<file path="src/rtl/usb_tx_arbiter_if.sv">
// Byte-wide AXI-stream link between the transmit arbiter and the packet encoder.
// The master drives data/valid/last; the consumer drives ready.
interface axi_stream_iface;
  logic       tvalid;
  logic       tready;
  logic [7:0] tdata;
  logic       tlast;

  modport master (output tvalid, output tdata, output tlast, input tready);
  modport slave  (input tvalid, input tdata, input tlast, output tready);
endinterface

</file>
<file path="src/rtl/usb_tx_arbiter.sv">
// Packet-level arbiter for the USB transmit stream: source 0 (handshakes) has strict
// priority, the remaining sources share round-robin, with an enforced inter-packet gap.
module usb_tx_arbiter #(
  parameter int N_SRC      = 4,
  parameter int GAP_CYCLES = 2,
  parameter int MAX_LEN    = 1027
) (
  input  logic               clk,
  input  logic               rst_n,
  input  logic [N_SRC-1:0]   src_tvalid,
  input  logic [8*N_SRC-1:0] src_tdata,
  input  logic [N_SRC-1:0]   src_tlast,
  output logic [N_SRC-1:0]   src_tready,
  axi_stream_iface.master    tx,
  output logic [N_SRC-1:0]   grant,
  output logic               busy,
  output logic               err_len
);

  localparam int IW = $clog2(N_SRC);
  localparam int CW = $clog2(MAX_LEN + 1);

  typedef enum logic [1:0] {S_IDLE, S_PKT, S_DRAIN, S_GAP} state_t;

  state_t           state, state_nxt, after_pkt;
  logic [N_SRC-1:0] grant_q, grant_nxt;
  logic [IW-1:0]    gidx, gidx_nxt;
  logic [IW-1:0]    rr_ptr, rr_nxt;
  logic [CW-1:0]    beat_cnt, beat_nxt;
  logic [3:0]       gap_cnt, gap_nxt;
  logic             err_nxt;
  logic             forced_last;
  logic [7:0]       gdata;

  logic [IW-1:0]    pick;
  logic             pick_ok;
  logic [IW:0]      cand;

  // Source 0 wins outright; otherwise scan rr_ptr..N_SRC-1 then 1..rr_ptr-1.
  always_comb begin
    pick    = '0;
    pick_ok = 1'b0;
    cand    = '0;
    if (src_tvalid[0]) begin
      pick_ok = 1'b1;
    end else begin
      for (int off = 0; off < N_SRC - 1; off++) begin
        cand = {1'b0, rr_ptr} + (IW+1)'(off);
        if (cand >= (IW+1)'(N_SRC))
          cand = cand - (IW+1)'(N_SRC - 1);
        if (!pick_ok && src_tvalid[cand[IW-1:0]]) begin
          pick_ok = 1'b1;
          pick    = cand[IW-1:0];
        end
      end
    end
  end

  assign gdata       = src_tdata[{gidx, 3'b000} +: 8];
  assign forced_last = (beat_cnt == CW'(MAX_LEN - 1));
  assign after_pkt   = (GAP_CYCLES == 0) ? S_IDLE : S_GAP;

  always_comb begin
    state_nxt  = state;
    grant_nxt  = grant_q;
    gidx_nxt   = gidx;
    rr_nxt     = rr_ptr;
    beat_nxt   = beat_cnt;
    gap_nxt    = gap_cnt;
    err_nxt    = 1'b0;
    tx.tvalid  = 1'b0;
    tx.tdata   = 8'h00;
    tx.tlast   = 1'b0;
    src_tready = '0;

    case (state)
      S_IDLE: begin
        if (pick_ok) begin
          state_nxt = S_PKT;
          gidx_nxt  = pick;
          grant_nxt = N_SRC'(1) << pick;
          beat_nxt  = '0;
          if (pick != '0)
            rr_nxt = (pick == IW'(N_SRC - 1)) ? IW'(1) : pick + 1'b1;
        end
      end

      S_PKT: begin
        tx.tvalid        = src_tvalid[gidx];
        tx.tdata         = src_tvalid[gidx] ? gdata : 8'h00;
        tx.tlast         = src_tlast[gidx] | forced_last;
        src_tready[gidx] = tx.tready;
        if (tx.tvalid && tx.tready) begin
          beat_nxt = beat_cnt + 1'b1;
          if (src_tlast[gidx]) begin
            state_nxt = after_pkt;
            grant_nxt = '0;
            gap_nxt   = 4'(GAP_CYCLES);
          end else if (forced_last) begin
            state_nxt = S_DRAIN;
            err_nxt   = 1'b1;
          end
        end
      end

      // Runaway packet: swallow the rest of it so the source can finish cleanly.
      S_DRAIN: begin
        src_tready[gidx] = 1'b1;
        if (src_tvalid[gidx] && src_tlast[gidx]) begin
          state_nxt = after_pkt;
          grant_nxt = '0;
          gap_nxt   = 4'(GAP_CYCLES);
        end
      end

      S_GAP: begin
        gap_nxt = gap_cnt - 1'b1;
        if (gap_cnt <= 4'd1)
          state_nxt = S_IDLE;
      end

      default: state_nxt = S_IDLE;
    endcase
  end

  always_ff @(posedge clk or negedge rst_n) begin
    if (!rst_n) begin
      state    <= S_IDLE;
      grant_q  <= '0;
      gidx     <= '0;
      rr_ptr   <= IW'(1);
      beat_cnt <= '0;
      gap_cnt  <= '0;
      err_len  <= 1'b0;
    end else begin
      state    <= state_nxt;
      grant_q  <= grant_nxt;
      gidx     <= gidx_nxt;
      rr_ptr   <= rr_nxt;
      beat_cnt <= beat_nxt;
      gap_cnt  <= gap_nxt;
      err_len  <= err_nxt;
    end
  end

  assign grant = grant_q;
  assign busy  = (state != S_IDLE);

endmodule

</file>
<file path="src/flat_wrapper.sv">
// flat-port wrapper written by rule: the top's interface ports become plain ports
module usb_tx_arbiter_flat 
#(
  parameter int N_SRC      = 4,
  parameter int GAP_CYCLES = 2,
  parameter int MAX_LEN    = 1027
)
  (clk, rst_n, src_tvalid, src_tdata, src_tlast, src_tready, grant, busy, err_len, tx_tvalid, tx_tdata, tx_tlast, tx_tready);
  axi_stream_iface tx_i ();
  input  logic clk;
  input  logic rst_n;
  input  logic [N_SRC-1:0] src_tvalid;
  input  logic [8*N_SRC-1:0] src_tdata;
  input  logic [N_SRC-1:0] src_tlast;
  output logic [N_SRC-1:0] src_tready;
  output logic [N_SRC-1:0] grant;
  output logic busy;
  output logic err_len;
  output wire logic [$bits(tx_i.tvalid)-1:0] tx_tvalid;
  output wire logic [$bits(tx_i.tdata)-1:0] tx_tdata;
  output wire logic [$bits(tx_i.tlast)-1:0] tx_tlast;
  input wire logic [$bits(tx_i.tready)-1:0] tx_tready;
  assign tx_tvalid = tx_i.tvalid;
  assign tx_tdata = tx_i.tdata;
  assign tx_tlast = tx_i.tlast;
  assign tx_i.tready = tx_tready;
  usb_tx_arbiter #(.N_SRC(N_SRC), .GAP_CYCLES(GAP_CYCLES), .MAX_LEN(MAX_LEN)) u_core (.clk(clk), .rst_n(rst_n), .src_tvalid(src_tvalid), .src_tdata(src_tdata), .src_tlast(src_tlast), .src_tready(src_tready), .tx(tx_i), .grant(grant), .busy(busy), .err_len(err_len));
endmodule
</file>
<file path="config.mk">
export PLATFORM = asap7
export DESIGN_NAME = usb_tx_arbiter_flat
export DESIGN_NICKNAME = d
export VERILOG_FILES = /design/src/rtl/usb_tx_arbiter_if.sv /design/src/rtl/usb_tx_arbiter.sv /design/src/flat_wrapper.sv
export SDC_FILE = /design/constraint.sdc
export NUM_CORES = 1
export LEC_CHECK = 0
export BUFFER_PORTS_ARGS = -buffer_cell BUFx2_ASAP7_75t_R
export CORE_ASPECT_RATIO = 0.6
export CORE_MARGIN = 3
export CORE_UTILIZATION = 50
export CORNER = TC
export CTS_CLUSTER_SIZE = 20
export DETAILED_ROUTE_END_ITERATION = 10
export PLACE_DENSITY = 0.86
export SYNTH_ARGS = -nofsm -noshare
export SYNTH_HDL_FRONTEND = slang
export SYNTH_SLANG_ARGS = --single-unit
</file>
<file path="constraint.sdc">
# times in ps, capacitances in fF
create_clock -name clk -period 730 [get_ports clk]
set_input_delay 219 -clock clk [delete_from_list [all_inputs] [get_ports clk]]
set_output_delay 219 -clock clk [all_outputs]
set_load 2 [all_outputs]
</file>
## Word-level counts from Yosys, hierarchy flattened

Cells that the tools add are included.

- Magnitude comparators: 9
- Multipliers: 0
- Bitwise operators: 2
- Shift-type cells: 2
- Mux-type cells: 57
- Divide/modulo/power cells: 0
- $add $sub $neg: 8
- Equality and inequality tests: 11
- Reductions and logical operators: 19

Operator list:

| cell | count |
|---|---|
| $mux 2 | 17 |
| $shiftx 32x6->8 | 1 |
| $mux 4 | 7 |
| $pmux 4 s3 | 2 |
| $mux 11 | 2 |
| $pmux 11 s2 | 1 |
| $mux 1 | 18 |
| $mux 8 | 2 |
| $lt 2x3->1 const B | 4 |
| $add 11x1->11 const B | 1 |
| $eq 11x11->1 const B | 1 |
| $bmux 1 s2 | 5 |
| $ne 2x1->1 const B | 5 |
| $reduce_and 5->1 | 2 |
| $pmux 2 s4 | 1 |
| $pmux 4 s2 | 1 |
| $eq 2x2->1 const B | 3 |
| $ge 3x3->1 const B | 2 |
| $reduce_and 3->1 | 2 |
| $reduce_bool 2->1 | 3 |
| $reduce_bool 3->1 | 2 |
| $sub 2x2->2 const B | 3 |
| $logic_and 1x1->1 | 5 |
| $and 4x4->4 | 1 |
| 16 further kinds | 17 |

- Flip-flop bits (word level): 26
- ROM bits: 0
- Latch bits: 0
- Memories kept: 0
- RAM bits: 0
- Output and inout port bits: 20

## Logic depth before layout (Yosys ltp)

Gate-level depths: netlist of run 1.

- Depth after elaboration: 18
- Mapped depth: 9
- Gate-level depth less buffers: 6

## Worst setup path after synthesis of run 1

OpenSTA, ideal clock, no wires.

- Kind: input to output
- Start: in src_tvalid[3]
- End: out tx_tdata[0]
- Cell stages on the path: 6
- Arrival time: 363.8 ps
- Path buffers: 1
- Setup slack: 147.2 ps
- Cells stage by stage: INVx1 OA211x2 BUFx3 NOR2x1 AND2x2 OA211x2

- Word-level cells in the longest chain between the ends: 4

Ends and longest elaborated chain:

| element | RTL line | source |
|---|---|---|
| from (decl) | flat_wrapper.sv:12 | `input logic [N_SRC-1:0] src_tvalid;` |
| $bmux 1 s2 | usb_tx_arbiter.sv:90 | `tx.tdata = src_tvalid[gidx] ? gdata : 8'h00;` |
| $mux 1 (not written as such) | usb_tx_arbiter.sv:90 |  |
| $mux 8 | usb_tx_arbiter.sv:90 |  |
| $mux 8 | usb_tx_arbiter.sv:76 | `case (state)` |
| to (decl) | flat_wrapper.sv:20 | `output wire logic [$bits(tx_i.tdata)-1:0] tx_tdata;` |

No other way between the ends. The select of a mux whose other input is x is not followed.

## Final worst setup path of run 1

- Start: reg u_core.gidx[1]
- End: out tx_tdata[4]

- Word-level cells in the longest chain between the ends: 4
- Elaborated cells between the ends (all ways): 5

Ends and longest elaborated chain:

| element | RTL line | source |
|---|---|---|
| from (decl) | usb_tx_arbiter.sv:27 | `logic [IW-1:0] gidx, gidx_nxt;` |
| from (signal assigned) | usb_tx_arbiter.sv:138 | `gidx <= gidx_nxt;` |
| parallel branches: the longest is 2 deep, another holds $shiftx 32x6->8 | -- |  |
| $mux 8 * | usb_tx_arbiter.sv:90 |  |
| $mux 8 * | usb_tx_arbiter.sv:76 |  |

Every way passes the cells marked *. The select of a mux whose other input is x is not followed.

==> results of run 1 <==
## worst min-delay path by stage
stage / endpoint / slack, ps / startpoint
6_report: u_core.beat_cnt[3]$_DFFE_PN0P_ / 65 / u_core.beat_cnt[3]$_DFFE_PN0P_
2_1_floorplan: u_core.beat_cnt[3]$_DFFE_PN0P_ / 60 / u_core.beat_cnt[3]$_DFFE_PN0P_
5_1_grt: u_core.beat_cnt[3]$_DFFE_PN0P_ / 68 / u_core.beat_cnt[3]$_DFFE_PN0P_
3_3_place_gp: u_core.beat_cnt[3]$_DFFE_PN0P_ / 65 / u_core.beat_cnt[3]$_DFFE_PN0P_
4_1_cts: u_core.beat_cnt[3]$_DFFE_PN0P_ / 65 / u_core.beat_cnt[3]$_DFFE_PN0P_
3_5_place_dp: u_core.beat_cnt[3]$_DFFE_PN0P_ / 67 / u_core.beat_cnt[3]$_DFFE_PN0P_
## worst register-to-register path: stages, from the launching register on
cell and delay, ps:
DFFASRHQNx1 108, INVx1 60, OA211x2 70, OR3x1 61, OR4x1 53, XNOR2x1 14, AND2x2 21
## synthesized netlist by cell type
cell type / number / area share [%]
OR5x1: 1 / 0.39
AND3x1: 11 / 3.3
AND4x1: 2 / 0.69
BUFx3: 3 / 0.89
OAI21x1: 7 / 2.8
OA21x2: 11 / 3.8
NOR2x1: 9 / 2.7
OA222x2: 1 / 0.59
OR2x2: 14 / 4.1
OR4x1: 5 / 1.7
NOR3x1: 1 / 0.54
BUFx6f: 2 / 0.99
OA22x2: 1 / 0.49
XOR2x2: 1 / 0.54
AO32x1: 4 / 1.6
AO221x1: 2 / 0.99
AOI21x1: 1 / 0.39
OR3x1: 11 / 3.3
AND5x1: 1 / 0.39
INVx1: 33 / 4.9
AO22x1: 1 / 0.44
AO211x2: 1 / 0.79
OA211x2: 16 / 6.3
BUFx2: 9 / 2.2
DFFASRHQNx1: 26 / 33
XNOR2x2: 2 / 1.1
OAI22x1: 1 / 0.49
XNOR2x1: 1 / 0.59
AO21x1: 31 / 9.2
AND2x2: 23 / 6.8
TIEHIx1: 1 / 0.15
NAND2x1: 12 / 3.6
## layout make-up
| type | count | area share (%) |
|---|---|---|
| inverter | 33 | 4.07 |
| tie | 26 | 3.21 |
| tap | 42 | 3.45 |
| timing repair buffer | 62 | 12.7 |
| clock inverter | 1 | 0.206 |
| multi-input combinational | 171 | 47.9 |
| clock buffer | 3 | 0.617 |
| sequential | 26 | 27.8 |
## routing by layer
metal  vias up  wire length, um  track usage (%)
M5           0               77             2.62
M3         175              351             9.28
M1         968                -                -
M7           -                0                0
M4          58               99             2.69
M6           0                0                0
M2        1315              231             9.05
## through the flow
stage	instance area, um2	hold WS, ps	instances	power, mW
CTS	35.5	64.8	364	0.252
global placement	35.2	65.2	360	0.233
detailed placement	35.2	67.3	360	0.235
global route	35.5	67.8	364	0.263
finish	35.5	65.2	364	0.251
floorplan	30.6	59.8	270	0.211
## power groups by stage
stage          clock network, mW  registers [mW]  logic, mW
6_report                  0.0181          0.0776      0.155
5_1_grt                   0.0195          0.0794      0.164
4_1_cts                   0.0181          0.0775      0.156
3_5_place_dp                   0          0.0788      0.156
3_3_place_gp                   0          0.0786      0.154
2_1_floorplan                  0          0.0653      0.146
## cells by family after synthesis
| group | after synthesis |
|---|---|
| AO/OA/AOI/OAI | 77 |
| AND/OR/NAND/NOR | 90 |
| other | 1 |
| XOR/XNOR | 4 |
| flip-flops | 26 |
| buffers and inverters | 47 |
## state kept, by name, summed over array words and instances, names as in the netlist
register,count
u_core.beat_cnt,11
u_core.gap_cnt,4
u_core.grant,4
u_core.gidx,2
u_core.rr_ptr,2
u_core.state,2
u_core.err_len,1
==> impl_results.md, run 1 <==
- Outcome: complete, no violations
- CP peak stage delay: 143 ps
- Rows: 21
- Compound-Gate Fraction of Synth Area: around 28%
- Post-Syn Area per Cell: around 0.12 um2
- Levels on crit path: 5
- Area of the die: approximately 190 um2
- Main combinational cell family by area after synthesis: compound AO/OA/AOI/OAI gates
- Layout area overhead: 20.0%
- Final core occ: 63.3%
- Commonest non-fill, non-tap cell in the layout: BUFx2
- Period utilization: 88.0%
- CP required: 511 ps
- Slew @ Worst Pin: 182 ps
- Gp weighted congestion: 0.555
- First-pass GRT wire length: 1.16 mm
- Final Hold Fails: 0
- Fin crit period: 642 ps
- Seq pwr share: 30.9%
- Max Fclk: 1.56 GHz
- Max Cap Violations: 0
- Starting density of the core: 52.7%
- Setup violations, final: 0
- Adder-Cell Fraction of Synth Area: 0%
- Clock Path Buffers: 2
- Final nets: between 300 and 400
- Clock share of power: roughly 7.2%
- Sw frac: 44.3%
- Internal Power: 0.140 mW
- GRT Util Overall: under 10%
- DP HPWL: 643 um
- Port buffer count: 62
- Largest net degree at the start of global routing: 29
- Post-synthesis cell count: between 200 and 250
- Critical Path AT: 423 ps
- Worst Skew: between 7 and 8 ps
- DR vias: between 2000 and 3000
- Critical path endpoint: tx_tdata[4]
- Synthesis-stage register bit count: 26
- Worst VDD drop: 0.00316 V
- Final TNS setup: 0 ps
- Core area: 56.0 um2
- Post-synthesis xor/xnor area fraction: 2.22%
- Clk slew on worst S/H paths: ~49 ps
- Reg-to-Reg End: u_core.beat_cnt[10]$_DFFE_PN0P_
- Fillers: between 300 and 400
- Syn Std Cell Area: between 20 and 30 um2
- Most frequent cells in the layout: 65 x BUFx2, 33 x INVx1, 31 x AO21x1
- TritonCTS clock tree: done
- Setup ws final: approximately 88 ps
- Critical path buffer and inverter count: 2
- R2R Setup Slk: 332 ps
- Power Density: 7070 nW/um2
- Worst Setup SP: u_core.gidx[1]$_DFFE_PN0P_
- Seq/Total Area, Yosys: approximately 33%
- Die Wd: 15.9 um
- Global route total overflow: 0
- Max-slew violation count: 0
- Area occupied by multi-input gates: ~17 um2
- Die Y: 12.0 um
- Clock sink count: 26
- WL final: 759 um
- Vias in the first global route: 2291
- Diodes inserted: 0
- Count of different cell masters after synthesis: 32
- Worst reg2reg path startpoint: u_core.gidx[0]$_DFFE_PN0P_
- Worst Reg2Reg Path Length in Cells: 6
- H-Tree Level Count: 1
- Hold Path Class: flip-flop to flip-flop
- Critical Path Source Type: flip-flop
- CTS resizes: 0
- IO Pins: 63
- Synthesis Warnings: 1
- Antenna Violating Nets Remaining: 0
- Leak: about 26 nW
- Psw: ~0.11 mW
- Critical path class: flip-flop to output port
- Critical path peak fanout: 28
- Worst setup EP type: output port
- Register area: 9.86 um2
- CP top delay family: flip-flops
- Rel. slew slack: 43.1%
- Avg Vias per Cell: 6.91
- Post-route DRC: 0
- Hold path cells: 1
- Simple-gate share of the synthesized area: 27.4%
- Avg WL per Cell: around 2.1 um
- CTS Buf Count: 3
- Layout cell share with drive strength beyond 1: 42.2%
- Crit path max-delay cell type: DFFASRHQNx1
- Root Buffer Master: BUFx2
- Post-CTS Setup Inserts: 0
- Post-placement setup slack: 99.9 ps
- Worst path cell trace: INVx1 -> AO21x1 -> OR2x2 -> OA211x2 -> BUFx2
- Worst-skew pair later-pin latency: between 50 and 60 ps
- Unrepaired setup endpoints after global routing: false
- Hold buffer count at cts: 0
- Comb power frac: 61.8%
- Initial DRC count: 66
- DRT Pass-1 Iters: 4
No activity file was read; power rests on OpenSTA's default activity.
==> run 2, diff against run 1 <==
--- a/config.mk
+++ b/config.mk
@@ -12,7 +12,7 @@
 export CORNER = TC
 export CTS_CLUSTER_SIZE = 20
 export DETAILED_ROUTE_END_ITERATION = 10
-export PLACE_DENSITY = 0.86
+export PLACE_DENSITY_LB_ADDON = 0.15
 export SYNTH_ARGS = -nofsm -noshare
 export SYNTH_HDL_FRONTEND = slang
 export SYNTH_SLANG_ARGS = --single-unit
==> run 2 against run 1 <==
Compared with the run above:
- die area unchanged
- utilization up 0.49 points
- clock skew down 1.8 ps
- fmax up 2.1%
- worst hold slack worse by 1.6 ps
- largest power group unchanged
- highest routed layer unchanged
- global-route usage about the same
==> impl_results.md, run 2 (synthesis gave the netlist of run 1 again) <==
- Outcome: complete, no violations
- Max Cap Violations: 0 (unchanged)
- Post-placement setup slack: 103 ps (+2.88 ps)
- Fin cells: 366 (+0.55%)
- Avg WL per Cell: 2.06 um (-1.3%)
- CP required: 511 ps (about the same)
- Port buffer count: 62 (unchanged)
- Max Fclk: 1.59 GHz (+2.1%)
- Slew @ Worst Pin: 122 ps (-60.2 ps)
- Core area: 56.0 um2 (unchanged)
- Setup ws final: 101 ps (+13.4 ps)
- Layout cell share with drive strength beyond 1: 42.6% (+0.36 points)
- DRT Pass-1 Iters: 4 (unchanged)
- Worst path cell trace: BUFx2 -> NAND2x1 -> OA211x2 -> NOR2x1 -> AND2x2 -> OA211x2 -> BUFx2
- Clock sink count: 26 (unchanged)
- Antenna Violating Nets Remaining: 0 (unchanged)
- IO Pins: 63 (unchanged)
- Global route total overflow: 0 (unchanged)
- CTS resizes: 0 (unchanged)
- Fillers: 340 (+2.4%)
- DP HPWL: 634 um (-1.4%)
- Power Density: 7160 nW/um2 (+1.2%)
- Inst Count DP: 362 (+0.56%)
- Commonest non-fill, non-tap cell in the layout: BUFx2
- Layout area overhead: 21.0%
- Clk slew on worst S/H paths: 45 ps (-4 ps)
- Hold buffer count at cts: 0 (unchanged)
- Final nets: 368 (+0.55%)
- Worst-skew pair later-pin latency: 51 ps (-2 ps)
- Leak: 26.1 nW (+1.7%)
- Largest net degree at the start of global routing: 27 (-6.9%)
- Critical path class: input pin to output port
- Starting density of the core: 52.7% (unchanged)
- TritonCTS clock tree: done
- Diodes inserted: 0 (unchanged)
- DP Area: 35.3 um2 (+0.50%)
- Initial DRC count: 107 (+62%)
- DR vias: 2500 (-0.64%)
- Setup violations, final: 0 (unchanged)
- Fin crit period: 629 ps (-13.4 ps)
- Root Buffer Master: BUFx2
- Worst setup EP type: output port
- WL final: 753 um (-0.79%)
- Max reg flops: 11 (unchanged)
- Max-slew violation count: 0 (unchanged)
- Worst Skew: 5.21 ps (-1.82 ps)
- Die Wd: 15.9 um (unchanged)
- Rows: 21 (unchanged)
- Rel. slew slack: 61.9% (+19 points)
- Most frequent cells in the layout: 65 x BUFx2, 33 x INVx1, 31 x AO21x1
- Hold Path Class: flip-flop to flip-flop
- Period utilization: 86.1% (-1.8 points)
- CP peak stage delay: 41 ps (-101 ps)
- H-Tree Level Count: 1 (unchanged)
- Final Hold Fails: 0 (unchanged)
- Final TNS setup: 0 ps (unchanged)
- Fin area: 35.7 um2 (+0.78%)
- Post-CTS Setup Inserts: 0 (unchanged)
- Gp weighted congestion: 0.554 (-0.22%)
- Crit path max-delay cell type: OA211x2
- Total power: 0.256 mW (+2.0%)
- Post-route DRC: 0 (unchanged)
- First-pass GRT wire length: 1.15 mm (-0.86%)
- Clock Path Buffers: 2 (unchanged)
- Biggest register: u_core.beat_cnt
- Die Y: 12.0 um (unchanged)
- Avg Vias per Cell: 6.83 (-1.2%)
- Critical Path Source Type: input pin
- Vias in the first global route: 2241 (-2.2%)
- Unrepaired setup endpoints after global routing: false
- GRT Util Overall: 4.79% (-0.019 points)
- Critical path peak fanout: 9 (-68%)
- Area of the die: 190 um2 (unchanged)
- Worst VDD drop: 0.00296 V (-6.2%)
- CTS Buf Count: 3 (unchanged)
- Critical Path AT: 410 ps (-13 ps)
run 2: final cells by class:
cell class,count,area [um2],area share (%)
multi-input cells,171,17.0,47.5
flip-flops and latches,26,9.86,27.6
inverters,33,1.44,4.04
clock buffers,4,0.394,1.10
tie cells,26,1.14,3.18
repair buffers,64,4.69,13.1
well taps,42,1.22,3.43
run 2: path summary, 6_finish.rpt:
kind,slack (ps),cells past startpoint,to,from
worst max-delay path,101,7,tx_tdata[2],src_tvalid[1]
worst min-delay path,64,1,u_core.beat_cnt[3]$_DFFE_PN0P_,u_core.beat_cnt[3]$_DFFE_PN0P_
worst max register to register,376,7,u_core.grant[2]$_DFFE_PN0P_,u_core.gidx[1]$_DFFE_PN0P_
worst min register to register,64,1,u_core.beat_cnt[3]$_DFFE_PN0P_,u_core.beat_cnt[3]$_DFFE_PN0P_
max in group asynchronous,492,1,u_core.rr_ptr[0]$_DFFE_PN1P_,rst_n
min in group asynchronous,174,1,u_core.gap_cnt[1]$_DFFE_PN0P_,rst_n
run 2: stage by stage:
stage | utilization [%] | hold slack [ps]
2_1_floorplan | - | 59.8
6_report | 63.8 | 63.6
4_1_cts | 63.8 | 64.0
3_3_place_gp | 63.1 | 65.9
5_1_grt | 63.8 | 67.0
3_5_place_dp | 63.1 | 65.8
run 2: report_power, final:
part / switching, mW / internal [mW] / leakage [nW]
registers: 0.0184 / 0.0534 / 4.09
clock network: 0.0127 / 0.00887 / 0.443
logic: 0.0800 / 0.0823 / 21.6
total: 0.111 / 0.145 / 26.1
run 2: layer usage:
metal	wire [um]	track usage, %	share of wire [%]
M7	0	0	0
M6	0	0	0
M4	91	2.56	12
M2	267	9.97	35
M5	71	2.56	9.4
M3	322	8.52	43
run 2: critical path, delay by kind of cell:
family                 cells  cell delay (ps)
AOI/OAI and AO/OA          2               81
and+or+nand+nor            3               61
buffers and inverters      2               46
==> run 3, diff against run 2 <==
==> constraint.sdc (replaced) <==
# times in ps, capacitances in fF
create_clock -name clk -period 810 [get_ports clk]
set_input_delay 243 -clock clk [delete_from_list [all_inputs] [get_ports clk]]
set_output_delay 243 -clock clk [all_outputs]
set_load 2 [all_outputs]
==> run 3 against run 2 <==
Compared with the run above:
- wire length fell by 1.1%
- highest routed layer unchanged
- clock-buffer cell count unchanged
- total power is 10% lower
- sequential share of layout area is 0.068 points higher
- setup slack better by 33 ps
- final cell count decreased by 0.27%
==> impl_results.md, run 3 (synthesis gave the netlist of run 1 again) <==
- Die Y: 12.0 um (unchanged)
- Initial DRC count: 84 (-21%)
- Critical Path AT: 433 ps (+23 ps)
- Global route total overflow: 0 (unchanged)
- Rel. slew slack: 63.0% (+1.1 points)
- Internal Power: 0.130 mW (-10%)
- WL final: 745 um (-1.1%)
- Outcome: complete, no violations
- Hold Path Class: flip-flop to flip-flop
- Fin crit period: 676 ps
- Rows: 21 (unchanged)
- Max Fclk: around 1.5 GHz
- CP required: 567 ps (+56 ps)
- Gp weighted congestion: 0.555 (+0.23%)
- GRT Util Overall: 4.71% (-0.072 points)
- Clk slew on worst S/H paths: 43 ps (-2 ps)
- Diodes inserted: 0 (unchanged)
- Layout area overhead: 20.7%
- Clock Path Buffers: 2 (unchanged)
- Critical path class: input pin to output port
- First-pass GRT wire length: 1.15 mm (-0.17%)
- Most frequent cells in the layout: 65 x BUFx2, 33 x INVx1, 31 x AO21x1
- Unrepaired setup endpoints after global routing: false
- Final nets: 367 (-0.27%)
- Avg WL per Cell: 2.04 um (-0.79%)
- DP HPWL: 626 um (-1.2%)
- Comb power frac: 62.8% (-0.7 points)
- Core area: 56.0 um2 (unchanged)
- Min-delay src: u_core.beat_cnt[3]$_DFFE_PN0P_
- Register area: 9.86 um2 (unchanged)
- Avg Vias per Cell: 6.77 (-0.85%)
- Biggest register: u_core.beat_cnt
- Fillers: 342 (+0.59%)
- Leak: 26.0 nW (-0.54%)
- Final core occ: 63.6% (-0.16 points)
- Setup violations, final: 0 (unchanged)
- Critical path peak fanout: 9 (unchanged)
- Final hold slack: 66.2 ps (+2.56 ps)
- IO Pins: 63 (unchanged)
- Power Density: 6430 nW/um2 (-10%)
- Clock sink count: 26 (unchanged)
- Worst reg2reg path startpoint: u_core.gidx[0]$_DFFE_PN0P_
- Largest net degree at the start of global routing: 28 (+3.7%)
- Clock share of power: 8.4% (about the same)
- Sw frac: 43.4% (about the same)
- Post-CTS Setup Inserts: 0 (unchanged)
- Worst VDD drop: 0.00248 V (-16%)
- TritonCTS clock tree: done
- H-Tree Level Count: 1 (unchanged)
- Final Hold Fails: 0 (unchanged)
- Post-route DRC: 0 (unchanged)
- Layout cell share with drive strength beyond 1: 42.4% (-0.18 points)
- Critical Path Source Type: input pin
- CTS resizes: 0 (unchanged)
- Area of the die: 190 um2 (unchanged)
- Slew @ Worst Pin: 118 ps (-3.49 ps)
- Antenna Violating Nets Remaining: 0 (unchanged)
- Hold buffer count at cts: 0 (unchanged)
- Max-slew violation count: 0 (unchanged)
- Seq pwr share: 28.8% (+0.7 points)
- Psw: 0.0996 mW (-10%)
- Worst Setup SP: src_tvalid[1]
- Die Wd: 15.9 um (unchanged)
- Vias in the first global route: 2263 (+0.98%)
- Root Buffer Master: BUFx2
- CTS Buf Count: 3 (unchanged)
- Port buffer count: 62 (unchanged)
- Starting density of the core: 52.7% (unchanged)
- DRT Pass-1 Iters: 4 (unchanged)
- Worst setup EP type: output port
- DR vias: 2472 (-1.1%)
- Area occupied by multi-input gates: 17.0 um2 (unchanged)
- Worst-skew pair later-pin latency: 51 ps (about the same)
- Max reg flops: 11 (unchanged)
- Worst Skew: 5.45 ps (+0.245 ps)
- Final TNS setup: 0 ps (unchanged)
- Period utilization: around 83%
- Max Cap Violations: 0 (unchanged)
- Commonest non-fill, non-tap cell in the layout: BUFx2
[run 3: area by class of cell]
| cell class | instances | area share [%] |
|---|---|---|
| Timing Repair Buffer | 63 | 12.9 |
| Tap cell | 42 | 3.44 |
| Clock buffer | 4 | 1.10 |
| Inverter | 33 | 4.05 |
| Multi-Input combinational cell | 171 | 47.6 |
| Tie cell | 26 | 3.19 |
| Sequential cell | 26 | 27.6 |
[run 3: worst paths after layout]
path / depth (start not counted) / end / slack [ps]
max: 7 / tx_tdata[0] / 134
min: 1 / u_core.beat_cnt[3]$_DFFE_PN0P_ / 66
max reg2reg: 6 / u_core.beat_cnt[10]$_DFFE_PN0P_ / 407
min reg2reg: 1 / u_core.beat_cnt[3]$_DFFE_PN0P_ / 66
max in group asynchronous: 1 / u_core.rr_ptr[0]$_DFFE_PN1P_ / 548
min in group asynchronous: 1 / u_core.err_len$_DFF_PN0_ / 200
[run 3: layer usage]
layer | vias up | wire (um) | share of wire, % | GRT usage, %
M7 | - | 0 | 0 | 0
M6 | 0 | 0 | 0 | 0
M5 | 0 | 75 | 10 | 2.73
M4 | 47 | 97 | 13 | 2.46
M3 | 181 | 317 | 43 | 8.06
M2 | 1274 | 254 | 34 | 10.1
M1 | 970 | - | - | -
[run 3: per-stage QoR]
| stage | cells | worst slack (ps) | area (um2) | total power [mW] |
|---|---|---|---|---|
| finish | 365 | 134 | 35.6 | 0.229 |
| global route | 365 | 127 | 35.6 | 0.240 |
| CTS | 365 | 135 | 35.6 | 0.231 |
| detailed placement | 361 | 135 | 35.3 | 0.212 |
| global placement | 361 | 137 | 35.3 | 0.211 |
| floorplan | 270 | 179 | 30.6 | 0.191 |
[run 3: power groups by stage]
stage	Combinational [mW]	Sequential (mW)	Clock [mW]
after floorplan	0.132	0.0589	0
after global placement	0.144	0.0671	0
after detailed placement	0.145	0.0672	0
after CTS	0.145	0.0660	0.0195
after global routing	0.152	0.0674	0.0206
final	0.144	0.0661	0.0193
[run 3: critical path, stage by stage]
cell and delay [ps]:
BUFx2 22, NAND2x1 12, OA211x2 39, NOR2x1 18, AND2x2 31, OA211x2 41, BUFx2 23
